==> src/rtl/uart_tx_feeder_pkg.sv <==
// Shared definitions for the UART transmit feeder: byte width, drain FSM
// encoding and the ARM-state timeout.
package uart_tx_feeder_pkg;

  localparam int DATA_W      = 8;
  localparam int ARM_TIMEOUT = 4;
  localparam int ARM_CNT_W   = 2;

  typedef enum logic [1:0] {
    ST_IDLE  = 2'd0,
    ST_ISSUE = 2'd1,
    ST_ARM   = 2'd2,
    ST_BUSY  = 2'd3
  } state_t;

endpackage

==> src/rtl/uart_tx_feeder_if.sv <==
// Parser-side write port, FIFO status and UART handshake of the feeder.
// The slave side is the feeder; the master side drives bytes and models the UART.
interface uart_tx_feeder_if #(
  parameter int DEPTH_LOG2 = 4
);
  import uart_tx_feeder_pkg::*;

  logic [DATA_W-1:0]   wr_data;
  logic                wr_en;
  logic                full;
  logic                empty;
  logic [DEPTH_LOG2:0] level;
  logic                overflow;
  logic [DATA_W-1:0]   tx_data;
  logic                tx_send;
  logic                tx_busy;

  modport master (
    output wr_data, wr_en, tx_busy,
    input  full, empty, level, overflow, tx_data, tx_send
  );

  modport slave (
    input  wr_data, wr_en, tx_busy,
    output full, empty, level, overflow, tx_data, tx_send
  );

endinterface

==> src/rtl/byte_fifo.sv <==
// Synchronous byte FIFO with registered occupancy count; full/empty are
// registered alongside the count so every status output comes from a flop.
module byte_fifo #(
  parameter int DEPTH_LOG2 = 4,
  parameter int DATA_W     = 8
) (
  input  logic                clk,
  input  logic                rstn,
  input  logic                wr_en,
  input  logic [DATA_W-1:0]   wr_data,
  input  logic                rd_en,
  output logic [DATA_W-1:0]   rd_data,
  output logic                full,
  output logic                empty,
  output logic [DEPTH_LOG2:0] level
);

  localparam int DEPTH = 2 ** DEPTH_LOG2;
  localparam int CNT_W = DEPTH_LOG2 + 1;

  logic [DATA_W-1:0]     mem [DEPTH];
  logic [DEPTH_LOG2-1:0] wr_ptr;
  logic [DEPTH_LOG2-1:0] rd_ptr;
  logic [CNT_W-1:0]      count;
  logic [CNT_W-1:0]      count_nxt;
  logic                  do_wr;
  logic                  do_rd;

  // A write is refused on the registered full flag, even if a pop frees a slot this cycle.
  assign do_wr   = wr_en && !full;
  assign do_rd   = rd_en && !empty;
  assign rd_data = mem[rd_ptr];
  assign level   = count;

  always_comb begin
    count_nxt = count;
    if (do_wr && !do_rd)
      count_nxt = count + 1'b1;
    else if (!do_wr && do_rd)
      count_nxt = count - 1'b1;
  end

  always_ff @(posedge clk) begin
    if (!rstn) begin
      wr_ptr <= '0;
      rd_ptr <= '0;
      count  <= '0;
      full   <= 1'b0;
      empty  <= 1'b1;
    end else begin
      if (do_wr)
        wr_ptr <= wr_ptr + 1'b1;
      if (do_rd)
        rd_ptr <= rd_ptr + 1'b1;
      count <= count_nxt;
      full  <= (count_nxt == CNT_W'(DEPTH));
      empty <= (count_nxt == '0);
    end
  end

  always_ff @(posedge clk) begin
    if (do_wr)
      mem[wr_ptr] <= wr_data;
  end

endmodule

==> src/rtl/uart_tx_feeder.sv <==
// Buffers parser bytes and launches them one at a time into the UART through
// its data / send / transmission-in-progress handshake, retrying unanswered sends.
module uart_tx_feeder
  import uart_tx_feeder_pkg::*;
#(
  parameter int DEPTH_LOG2 = 4
) (
  input  logic             clk,
  input  logic             rstn,
  uart_tx_feeder_if.slave  bus
);

  state_t                state;
  logic [ARM_CNT_W-1:0]  arm_cnt;
  logic [DATA_W-1:0]     head;
  logic                  pop;

  // Pop is combinational so the head lands in tx_data on the same edge the FSM leaves IDLE.
  assign pop = (state == ST_IDLE) && !bus.empty && !bus.tx_busy;

  byte_fifo #(
    .DEPTH_LOG2 (DEPTH_LOG2),
    .DATA_W     (DATA_W)
  ) u_fifo (
    .clk     (clk),
    .rstn    (rstn),
    .wr_en   (bus.wr_en),
    .wr_data (bus.wr_data),
    .rd_en   (pop),
    .rd_data (head),
    .full    (bus.full),
    .empty   (bus.empty),
    .level   (bus.level)
  );

  always_ff @(posedge clk) begin
    if (!rstn)
      bus.overflow <= 1'b0;
    else if (bus.wr_en && bus.full)
      bus.overflow <= 1'b1;
  end

  always_ff @(posedge clk) begin
    if (!rstn) begin
      state       <= ST_IDLE;
      arm_cnt     <= '0;
      bus.tx_send <= 1'b0;
      bus.tx_data <= '0;
    end else begin
      bus.tx_send <= 1'b0;
      case (state)
        ST_IDLE: begin
          if (pop) begin
            bus.tx_data <= head;
            bus.tx_send <= 1'b1;
            state       <= ST_ISSUE;
          end
        end
        ST_ISSUE: begin
          arm_cnt <= '0;
          state   <= ST_ARM;
        end
        ST_ARM: begin
          // An unanswered send is re-issued with the byte still held in tx_data.
          if (bus.tx_busy) begin
            state <= ST_BUSY;
          end else if (arm_cnt == ARM_CNT_W'(ARM_TIMEOUT - 1)) begin
            bus.tx_send <= 1'b1;
            state       <= ST_ISSUE;
          end else begin
            arm_cnt <= arm_cnt + 1'b1;
          end
        end
        ST_BUSY: begin
          if (!bus.tx_busy)
            state <= ST_IDLE;
        end
        default: state <= ST_IDLE;
      endcase
    end
  end

endmodule

==> src/flat_wrapper.sv <==
// flat-port wrapper written by rule: the top's interface ports become plain ports
module uart_tx_feeder_flat import uart_tx_feeder_pkg::*;
#(
  parameter int DEPTH_LOG2 = 4
)
  (clk, rstn, bus_wr_data, bus_wr_en, bus_tx_busy, bus_full, bus_empty, bus_level, bus_overflow, bus_tx_data, bus_tx_send);
  uart_tx_feeder_if #(.DEPTH_LOG2(DEPTH_LOG2)) bus_i ();
  input  logic clk;
  input  logic rstn;
  input wire logic [$bits(bus_i.wr_data)-1:0] bus_wr_data;
  input wire logic [$bits(bus_i.wr_en)-1:0] bus_wr_en;
  input wire logic [$bits(bus_i.tx_busy)-1:0] bus_tx_busy;
  output wire logic [$bits(bus_i.full)-1:0] bus_full;
  output wire logic [$bits(bus_i.empty)-1:0] bus_empty;
  output wire logic [$bits(bus_i.level)-1:0] bus_level;
  output wire logic [$bits(bus_i.overflow)-1:0] bus_overflow;
  output wire logic [$bits(bus_i.tx_data)-1:0] bus_tx_data;
  output wire logic [$bits(bus_i.tx_send)-1:0] bus_tx_send;
  assign bus_i.wr_data = bus_wr_data;
  assign bus_i.wr_en = bus_wr_en;
  assign bus_i.tx_busy = bus_tx_busy;
  assign bus_full = bus_i.full;
  assign bus_empty = bus_i.empty;
  assign bus_level = bus_i.level;
  assign bus_overflow = bus_i.overflow;
  assign bus_tx_data = bus_i.tx_data;
  assign bus_tx_send = bus_i.tx_send;
  uart_tx_feeder #(.DEPTH_LOG2(DEPTH_LOG2)) u_core (.clk(clk), .rstn(rstn), .bus(bus_i));
endmodule
==> config.mk <==
export PLATFORM = asap7
export DESIGN_NAME = uart_tx_feeder_flat
export DESIGN_NICKNAME = d
export VERILOG_FILES = /design/src/rtl/uart_tx_feeder_pkg.sv /design/src/rtl/uart_tx_feeder_if.sv /design/src/rtl/byte_fifo.sv /design/src/rtl/uart_tx_feeder.sv /design/src/flat_wrapper.sv
export SDC_FILE = /design/constraint.sdc
export NUM_CORES = 1
export LEC_CHECK = 0
export BUFFER_PORTS_ARGS = -buffer_cell BUFx4_ASAP7_75t_R
export CAP_MARGIN = 40
export CORE_ASPECT_RATIO = 1.5
export CORE_MARGIN = 0.75
export CORE_UTILIZATION = 40
export CORNER = BC
export CTS_CLUSTER_DIAMETER = 50
export CTS_CLUSTER_SIZE = 12
export DETAILED_ROUTE_END_ITERATION = 12
export SYNTH_ARGS = -nofsm -noshare
export SYNTH_HDL_FRONTEND = slang
export SYNTH_SLANG_ARGS = --single-unit
==> constraint.sdc <==
# times in ps, capacitances in fF
create_clock -name clk -period 280 [get_ports clk]
set_input_delay 28 -clock clk [delete_from_list [all_inputs] [get_ports clk]]
set_output_delay 28 -clock clk [all_outputs]
set_load 5 [all_outputs]
======== Word level (Yosys, flattened, before mapping) ========
Memory sizes are Yosys's and may differ from the RTL's. A register that Yosys moved wholly into a read port is not among the register bits.
Index checks and enable logic that the tools add are counted.
storage, ports and cells
  flip-flop bits (word level) ............. 21
  logic and storage cells ................. 60
  output and inout port bits .............. 17
  input port bits ......................... 12
  memories kept ........................... 1
  bits in writable memories ............... 128
memories
  name               depth  width  read ports  clocked after memory_dff  write ports  line             source
  u_core.u_fifo.mem  16     8      1           1                         1            byte_fifo.sv:21  logic [DATA_W-1:0] mem [DEPTH];
cells by class
  equality and inequality tests ........... 10
  multiplexer cells ....................... 16
  add/sub/neg operators ................... 5
  reduce and logical (&&, ||, !) cells .... 19
operator list
  operator                                                                 number
  2-bit two-way mux                                                        6
  5-bit two-way mux                                                        2
  4-bit by 1-bit adder with 4-bit output, second input constant            2
  2-bit inequality test, second input constant                             4
  2-bit case mux with 4 select lines                                       1
  1-bit logical AND                                                        7
  2-bit equality test, second input constant                               3
  1-bit logical NOT                                                        6
  3-bit AND reduction                                                      2
  5-bit by 1-bit adder with 5-bit output, second input constant            1
  5-bit equality test, second input constant                               1
  5-bit logical NOT                                                        1
  1-bit two-way mux                                                        5
  5-bit by 1-bit subtractor with 5-bit output, second input constant       1
  2-bit case mux with 2 select lines                                       1
  3-bit by 2-bit inequality test with 1-bit output, second input constant  1
  2-bit by 1-bit adder with 2-bit output, second input constant            1
  2-bit by 1-bit equality test with 1-bit output, second input constant    1
  2-bit logical NOT                                                        1
  1-bit case mux with 2 select lines                                       1
  2-bit AND reduction                                                      1
  2-bit nonzero test                                                       1

======== Depth between registers and ports, before layout ========
Gate-level depths: netlist (run 1).
  depth in word-level cells ............... 8
  mapped depth ............................ 8
  depth with buffers taken out ............ 5

======== Modules after synthesis ========
From an unflattened synthesis (run 1), not the netlist that was laid out.
second synthesis, totals
  cell total of the unflattened synthesis .. 851
  area, all modules ....................... 109.700 µm²
modules (own cells, without submodules)
  module          cells an instance  sequential area each (µm²)  area each (µm²)  times used
  byte_fifo       781                42.865                      100.427          1
  uart_tx_feeder  70                 4.082                       9.273            1

======== Least setup slack after synthesis (run 1) ========
No wires, ideal clock.
  kind .................................... register to register
  from .................................... register u_core.state[0]
  to ...................................... register u_core.u_fifo.empty
  data required time ...................... 269.9 ps
  setup slack ............................. 89.6 ps
  arrival ................................. 180.3 ps
  library setup time ...................... 10.1 ps
  path buffers ............................ 0
  cell stages (with the launch flop) ...... 6
  period minus slack after synthesis ...... 190.4 ps
  cells stage by stage .................... DFFHQNx1 -> INVx2 -> OR3x2 -> AND4x2 -> OR4x1 -> OA211x2
between the ends
  word-level cells in the longest chain between the ends .. 8
  elaborated cells between the ends (all ways) .. 10
  classes of those cells .................. mux (2); reduce/logical (8)
ends and longest elaborated chain
  item                                                           line                              source
  start: declaration                                             uart_tx_feeder.sv:13              state_t state;
  start signal: assignment                                       uart_tx_feeder.sv:45              state <= ST_IDLE;
  start signal: assignment                                       uart_tx_feeder.sv:56              state <= ST_ISSUE;
  start signal: assignment                                       uart_tx_feeder.sv:61              state <= ST_ARM;
  2-bit logical NOT *                                            uart_tx_feeder.sv:19              assign pop = (state == ST_IDLE) && !bus.empty && !bus.tx_busy;
  1-bit logical AND * (2 in series)                              uart_tx_feeder.sv:19
  1-bit logical AND *                                            byte_fifo.sv:31                   assign do_rd = rd_en && !empty;
  1-bit logical AND / 1-bit logical NOT (equally long branches)  byte_fifo.sv:39, byte_fifo.sv:37
  5-bit two-way mux / 1-bit logical AND (equally long branches)  byte_fifo.sv:39, byte_fifo.sv:37
  5-bit two-way mux *                                            byte_fifo.sv:37                   if (do_wr && !do_rd)
  5-bit logical NOT *                                            byte_fifo.sv:57                   empty <= (count_nxt == '0);
  end signal: assignment                                         byte_fifo.sv:57
  end: declaration                                               byte_fifo.sv:14                   output logic empty,
Mark *: on every way between the ends. The rest lies on a longest branch, timed or not.
A chain may end at the register's enable or synchronous reset.

======== Final worst setup path (run 1) ========
  from .................................... register u_core.u_fifo.wr_ptr[2]
  to ...................................... memory u_core.u_fifo.mem[1][4]
RTL lines
  item                      line             source
  start: declaration        byte_fifo.sv:22  logic [DEPTH_LOG2-1:0] wr_ptr;
  start signal: assignment  byte_fifo.sv:52  wr_ptr <= wr_ptr + 1'b1;
  end: declaration          byte_fifo.sv:21
No word-level cell before the write port.

==> summary.md, run 1 <==
| Metric | Value |
|---|---|
| Syn_area_per_cell | around 0.13 um^2 |
| Largest cells by area after synthesis | DFFHQNx1 44%, NAND2x1 9.6%, AO21x1 9.0% |
| Vias in the first global route | about 6500 |
| Worst flop-to-flop path endpoint | u_core.u_fifo.mem[1][4]$_DFFE_PP_ |
| Final setup TNS | 0 ps |
| Largest net degree at the start of global routing | 60 |
| Total core area | about 260 um^2 |
| DP Wirelength | between 1000 and 1500 um |
| Least-Margin Pin Slew | approximately 120 ps |
| Hold Crit Start | rstn |
| Worst hold path type | primary input to register |
| Crit start category | register |
| CTS root buf | BUFx4 |
| Vias/cell | between 7 and 8 |
| CP max FO | 16 |
| Final WL | 2240 um |
| CP Capture Type | register |
| Die area | approximately 310 um^2 |
| Leading area contributor after synthesis | DFFHQNx1 |
| Seq. cell area | 45.8 um^2 |
| Clock-pin slew on the worst setup and hold paths | between 10 and 15 ps |
| Number of setup buffers added after CTS | 0 |
| Fmax | 4.59 GHz |
| Max-cap violations | 0 |
| Synthesis Warnings | 1 |
| Total track usage | 0.0901 |
| Total design power | approximately 2.5 mW |
| Nets | 820 |
| Reg-to-Reg Start | u_core.u_fifo.wr_ptr[2]$_SDFFE_PN0P_ |
| CTS Buf Count | 17 |
| Pre-Repair DR Iteration Count | 4 |
| Crit share post-route | 0.777 |
| Clock buffer depth | 2 |
| Netlist cell types | 36 |
| WHS Path Cells | 3 |
| I/O pins | 29 |
| Register area share after synthesis | 0.436 |
| First-pass GRT wire length | around 3500 um |
| H-Tree Depth | 4 |
| WP data required | approximately 330 ps |
| Final hold viol count | 0 |
| Worst Hold Path EP | u_core.u_fifo.rd_ptr[1]$_SDFFE_PN0P_ |
| Cell count after synthesis | ~800 |
| Fraction of layout cells with a size suffix above 1 | 0.327 |
| Initial DRC count | about 160 |
| Site Rows | 73 |
| Antenna cells | 0 |
| Starting Density | 0.404 |
| # DRC | 0 |
| Multi-input gate area | between 50 and 60 um^2 |
| Skew-Pair Late Insertion Delay | roughly 63 ps |
| Peak supply drop | 5.61 mV |
| DR vias | roughly 6900 |
| Worst Clk Skew | roughly 4.3 ps |
| Grt ovf | 0 |
| CTS tree | done |
| R2r setup slk | around 62 ps |
| Worst reg2reg path depth | 4 |
| Rel. slew slack | 0.623 |
| Top cell type's share of synthesized area | 0.436 |
| Commonest non-fill, non-tap cell in the layout | DFFHQNx1 |
| Die Y | 21.3 um |
| RSZ-0062 raised after global routing | false |
| Status | completed |
| Final setup viols | 0 |
| CP Class | register to register |
| Post-synthesis cell area | roughly 100 um^2 |
| Layout area overhead | 8.28% |
| DR WL/cell | between 2 and 2.5 um |
| Fill count | roughly 1300 |
| Standby leakage power | approximately 76 nW |
| IO buf count | 28 |
| Yosys reg bits | approximately 160 |
| Die Wd | about 15 um |
| Minimum clock period | 218 ps |
| Max Slew Vio Count | 0 |
| Worst EP arrival | approximately 270 ps |
| Final antenna-violating net count | 0 |
| PD cells | 22300 mW/mm^2 |
| Syn Nets | between 800 and 900 |
| Most frequent cells in the layout | 156 x DFFHQNx1, 115 x NAND2x1, 108 x AO21x1, 90 x OA21x2, 58 x AND2x2 |
| Clock tree sinks | approximately 160 |
| Placer Congestion | roughly 0.56 |
## power breakdown
group / internal, mW / switching (mW)
Combinational: 0.330 / 0.287
Clock: 0.444 / 0.321
Sequential: 1.05 / 0.0964
## cell families (layout without fill, tap and decap cells)
logic type | count (synthesis) | after routing | synth area share
compound gates | 253 | 253 | 0.247
xor+xnor | 7 | 7 | 0.0107
simple gates | 284 | 284 | 0.243
buf+inv | 102 | 118 | 0.0635
flops | 157 | 157 | 0.436
## cell type report
| cell class | instances | share of cell area |
|---|---|---|
| Timing Repair Buffer | 46 | 0.0385 |
| Clock inverter | 5 | 0.00321 |
| Clock buffer | 25 | 0.0394 |
| Tap cell | 146 | 0.0375 |
| Sequential cell | 157 | 0.403 |
| Multi-Input combinational cell | 544 | 0.462 |
| Inverter | 42 | 0.0164 |
## sequential cells by signal (all words and copies together) (netlist names)
signal                count
u_core.state              2
u_core.bus.tx_send        1
u_core.u_fifo.wr_ptr      4
u_core.u_fifo.empty       1
u_core.u_fifo.level       5
u_core.arm_cnt            2
u_core.bus.tx_data        8
u_core.u_fifo.rd_ptr      4
u_core.u_fifo.full        1
u_core.bus.overflow       1
u_core.u_fifo.mem       128
## worst max path at each step
stage	startpoint	to
6_report	u_core.u_fifo.wr_ptr[2]$_SDFFE_PN0P_	u_core.u_fifo.mem[1][4]$_DFFE_PP_
5_1_grt	u_core.u_fifo.wr_ptr[2]$_SDFFE_PN0P_	u_core.u_fifo.mem[1][4]$_DFFE_PP_
4_1_cts	u_core.u_fifo.wr_ptr[2]$_SDFFE_PN0P_	u_core.u_fifo.mem[1][4]$_DFFE_PP_
3_5_place_dp	u_core.u_fifo.wr_ptr[2]$_SDFFE_PN0P_	u_core.u_fifo.mem[1][4]$_DFFE_PP_
3_3_place_gp	u_core.u_fifo.wr_ptr[2]$_SDFFE_PN0P_	u_core.u_fifo.mem[1][4]$_DFFE_PP_
2_1_floorplan	u_core.state[0]$_SDFFE_PN0P_	u_core.u_fifo.empty$_SDFF_PN1_
## cells in the mapped netlist
| cell type | n |
|---|---|
| AND2x2 | 58 |
| AND2x4 | 1 |
| AND3x1 | 20 |
| AND4x1 | 5 |
| AND4x2 | 1 |
| AND5x1 | 2 |
| AO211x2 | 1 |
| AO21x1 | 108 |
| AO221x1 | 11 |
| AO22x1 | 4 |
| AO32x1 | 1 |
| AO33x2 | 6 |
| AOI211x1 | 1 |
| AOI21x1 | 5 |
| BUFx2 | 38 |
| BUFx3 | 20 |
| BUFx6f | 2 |
| DFFHQNx1 | 157 |
| INVx1 | 41 |
| INVx2 | 1 |
| NAND2x1 | 115 |
| NAND2x2 | 1 |
| NOR2x1 | 55 |
| NOR3x1 | 1 |
| OA211x2 | 12 |
| OA21x2 | 90 |
| OA33x2 | 4 |
| OAI21x1 | 10 |
| OR2x2 | 4 |
| OR3x1 | 10 |
| OR3x2 | 1 |
| OR3x4 | 2 |
| OR4x1 | 6 |
| OR4x2 | 1 |
| OR5x1 | 1 |
| XNOR2x2 | 7 |
## routing by layer
| layer | global-route usage | wire length, um | vias up |
|---|---|---|---|
| M3 | 0.206 | 1240 | 269 |
| M4 | 0.0189 | 125 | 35 |
| M5 | 0.0212 | 37 | 0 |
| M2 | 0.188 | 834 | 3894 |
| M6 | 0 | 0 | 0 |
| M1 | - | - | 2720 |
| M7 | 0 | 0 | - |
## per-stage QoR
| stage | cell area, um^2 | util | instances | worst slack (ps) | hold slack, ps |
|---|---|---|---|---|---|
| after floorplan | 105 | - | 803 | 89.6 | 30.2 |
| after global placement | 108 | 0.415 | 923 | 66.0 | 36.3 |
| after detailed placement | 108 | 0.415 | 923 | 64.6 | 37.0 |
| after CTS | 114 | 0.437 | 965 | 68.1 | 4.19 |
| after global routing | 114 | 0.437 | 965 | 56.7 | 5.07 |
| final | 114 | 0.437 | 965 | 62.3 | 7.82 |
## worst max-delay path: stages, from the launching register on
cell	delay, ps
DFFHQNx1	57
INVx1	25
OR5x1	77
NAND2x1	22
OA21x2	18
## repair_timing
item	CTS	global route
hold buffers	12	0
gates resized for setup	0	0
hold endpoints to repair	111	0
No activity file was read; power rests on OpenSTA's default activity.
==> run 2: changes to the inputs <==
==> constraint.sdc (replaced) <==
# times in ps, capacitances in fF
create_clock -name clk -period 176 [get_ports clk]
set_input_delay 17.6 -clock clk [delete_from_list [all_inputs] [get_ports clk]]
set_output_delay 17.6 -clock clk [all_outputs]
set_load 5 [all_outputs]
==> run 2 against run 1 <==
The run now ends with setup timing unresolved. Routed wire length grew 11%. Clock power grew 90%. Die area is the same. Total power grew 77%. Setup slack lost 73 ps. Fmax grew 17%. Global-route usage grew 0.63 points. Largest power group unchanged.
==> summary.md, run 2 (same netlist as run 1, synthesis figures left out) <==
| Metric | Value |
|---|---|
| Status | finished with violations (was completed) |
| Failing checks | setup timing |
| CP Class | register to register (unchanged) |
| Final WL | 2490 um (was 2240 um) |
| Fill count | 1270 (was 1255) |
| Fraction of layout cells with a size suffix above 1 | 0.445 (was 0.327) |
| Crit-path cells | NAND2x1 > OR3x2 > OR3x1 > BUFx6f > NAND2x1 > OA21x2 (was INVx1 > OR5x1 > NAND2x1 > OA21x2) |
| PD cells | 35300 mW/mm^2 (was 22300 mW/mm^2) |
| Die Y | 21.3 um (unchanged) |
| CP max stage cell | DFFHQNx1 (was OR5x1) |
| Most used cell, CP | NAND2x1 |
| Final setup viols | 39 (was 0) |
| Commonest non-fill, non-tap cell in the layout | DFFHQNx1 (unchanged) |
| Switching power | 1.22 mW (was 0.704 mW) |
| Nets | 918 (was 820) |
| Final setup TNS | -214 ps (was 0 ps) |
| Skew-Pair Late Insertion Delay | 65 ps (was 63 ps) |
| Least-Margin Pin Slew | 68.0 ps (was 121 ps) |
| Worst hold path type | primary input to register (unchanged) |
| Clock-pin slew on the worst setup and hold paths | 12 ps (was 13 ps) |
| Total track usage | 0.0964 (was 0.0901) |
| Final WS setup | -10.2 ps (was 62.3 ps) |
| Crit share post-route | 1.06 (was 0.777) |
| Clock tree sinks | 157 (unchanged) |
| Most frequent cells in the layout | 152 x DFFHQNx1, 108 x AO21x1, 94 x NAND2x1, 90 x OA21x2, 55 x BUFx3 (was 156 x DFFHQNx1, 115 x NAND2x1, 108 x AO21x1, 90 x OA21x2, 58 x AND2x2) |
| Fmax | 5.37 GHz (was 4.59 GHz) |
| I/O pins | 29 (unchanged) |
| Final antenna-violating net count | 0 (unchanged) |
| Total design power | 4.49 mW (was 2.53 mW) |
| Die area | 314 um^2 (unchanged) |
| Site Rows | 73 (unchanged) |
| Max-cap violations | 0 (unchanged) |
| # DRC | 0 (unchanged) |
| Antenna cells | 0 (unchanged) |
| Final hold viol count | 0 (unchanged) |
| Max FFs per register | 128 (unchanged) |
| Buffers and inverters on the worst path | 1 (unchanged) |
| Standby leakage power | 93.4 nW (was 75.6 nW) |
| Vias in the first global route | 6933 (was 6528) |
| Largest delay contributor family on the critical path | simple AND/OR/NAND/NOR gates (unchanged) |
| Worst Clk Skew | 5.33 ps (was 4.28 ps) |
| Placer Congestion | 0.588 (was 0.560) |
| Dpl cell area | 114 um^2 (was 108 um^2) |
| Worst reg2reg path depth | 6 (was 4) |
| Largest net degree at the start of global routing | 22 (was 60) |
| Crit start category | register (unchanged) |
| Hold_ws | 3.67 ps (was 7.82 ps) |
| Cell depth of the worst setup path | 6 (was 4) |
| Minimum clock period | 186 ps (was 218 ps) |
| Rel. slew slack | 0.788 (was 0.623) |
| DR WL/cell | 2.34 um (was 2.32 um) |
| IO buf count | 28 (unchanged) |
| Internal power | 3.27 mW (was 1.83 mW) |
| Worst flop-to-flop path endpoint | u_core.u_fifo.mem[3][3]$_DFFE_PP_ (was u_core.u_fifo.mem[1][4]$_DFFE_PP_) |
| Die Wd | 14.7 um (unchanged) |
| Logic pwr share | 0.270 (was 0.244) |
| Vias/cell | 7.03 (was 7.17) |
| Total core area | 260 um^2 (unchanged) |
| Design area | 127 um^2 (was 114 um^2) |
| Hold Crit Start | bus_tx_busy (was rstn) |
| Starting Density | 0.404 (unchanged) |
| WP data required | 231 ps (was 335 ps) |
| Max Slew Vio Count | 0 (unchanged) |
| Peak supply drop | 9.35 mV (was 5.61 mV) |
| Grt ovf | 0 (unchanged) |
| Crit-path max cell delay | 45 ps (was 77 ps) |
| DP Wirelength | 1610 um (was 1490 um) |
| Initial DRC count | 194 (was 158) |
| Layout area overhead | 21.4% (was 8.28%) |
| Worst Hold Path EP | u_core.arm_cnt[0]$_SDFFE_PN0P_ (was u_core.u_fifo.rd_ptr[1]$_SDFFE_PN0P_) |
| DP Worst Slack | -10.4 ps (was 64.6 ps) |
| Final Util | 0.490 (was 0.437) |
| DR vias | 7490 (was 6918) |
| Pre-Repair DR Iteration Count | 5 (was 4) |
| R2r setup slk | -10 ps (was 62 ps) |
| First-pass GRT wire length | 3700 um (was 3470 um) |
| CP max FO | 16 (unchanged) |
| RSZ-0062 raised after global routing | true (was false) |
| CTS Buf Count | 17 (unchanged) |
| Post-Layout Cell Count | 1065 (was 965) |
| Clk pwr share | 0.324 (was 0.302) |
| CTS tree | done (unchanged) |
| CTS root buf | BUFx4 (unchanged) |
| Clock buffer depth | 2 (unchanged) |
| Reg power frac | 0.406 (was 0.454) |
| Reg-to-Reg Start | u_core.u_fifo.full$_SDFF_PN0_ (was u_core.u_fifo.wr_ptr[2]$_SDFFE_PN0P_) |
| Biggest register | u_core.u_fifo.mem (unchanged) |
| Worst EP arrival | 241 ps (was 272 ps) |
| Inst Count DP | 975 (was 923) |
| CP Capture Type | register (unchanged) |
| H-Tree Depth | 4 (unchanged) |
| Switching part of the total power | 0.271 (was 0.278) |
| WHS Path Cells | 5 (was 3) |
run 2: changes by cell type in the layout (fill, tap and decap cells not counted), moves of 5 or more:
cell | before | now
BUFx2 | 16 | 34
BUFx3 | 4 | 55
BUFx4f | 1 | 6
BUFx6f | 2 | 19
NAND2x1 | 115 | 94
NAND2x2 | 1 | 25
run 2: what timing repair did:
item | 4_1_cts | 5_1_grt
gates resized for setup | 24 | 33
hold buffers | 29 | 0
gates cloned | 5 | 6
hold endpoints to repair | 138 | 0
setup buffers | 9 | 9
pin swaps | 12 | 19
endpoints found under the setup margin | 31 | 74
run 2: cell type report:
class / instances / area (um^2) / share of cell area
clock inverter: 5 / 0.394 / 0.00309
tap: 146 / 4.26 / 0.0334
inverter: 42 / 1.98 / 0.0156
sequential: 157 / 45.9 / 0.360
clock buffer: 27 / 5.64 / 0.0443
multi-input combinational: 547 / 55.0 / 0.432
timing repair buffer: 141 / 14.2 / 0.111
run 2: worst max path at each step:
stage / from / end / slack (ps)
after global placement: u_core.u_fifo.full$_SDFF_PN0_ / u_core.u_fifo.level[3]$_SDFF_PN0_ / -8
after detailed placement: u_core.u_fifo.full$_SDFF_PN0_ / u_core.u_fifo.level[3]$_SDFF_PN0_ / -10
after floorplan: u_core.state[1]$_SDFFE_PN0P_ / u_core.u_fifo.empty$_SDFF_PN1_ / -10
after global routing: u_core.u_fifo.full$_SDFF_PN0_ / u_core.u_fifo.mem[11][7]$_DFFE_PP_ / -12
after CTS: u_core.u_fifo.full$_SDFF_PN0_ / u_core.u_fifo.mem[3][3]$_DFFE_PP_ / -4
final: u_core.u_fifo.full$_SDFF_PN0_ / u_core.u_fifo.mem[3][3]$_DFFE_PP_ / -10
run 2: power by group through the flow:
stage / clock, mW / sequential, mW / combinational (mW)
floorplan: 0 / 1.86 / 0.874
global placement: 0 / 1.87 / 1.07
detailed placement: 0 / 1.87 / 1.08
CTS: 1.46 / 1.82 / 1.17
global route: 1.50 / 1.84 / 1.26
finish: 1.45 / 1.82 / 1.21
run 2: worst register-to-register path: cells and delay by family (launching register included):
| kind | cells | stage delay [ps] |
|---|---|---|
| simple gates | 4 | 100 |
| flops | 1 | 45 |
| compound gates | 1 | 17 |
| buf+inv | 1 | 17 |
run 2: routing by layer:
layer  global-route usage  wire length (um)  vias to the layer above
M7                      0                 0                        -
M6                      0                 0                        0
M5                 0.0225                39                        0
M4                 0.0193               139                       33
M3                  0.217              1390                      287
M2                  0.206               924                     4249
M1                      -                 -                     2921
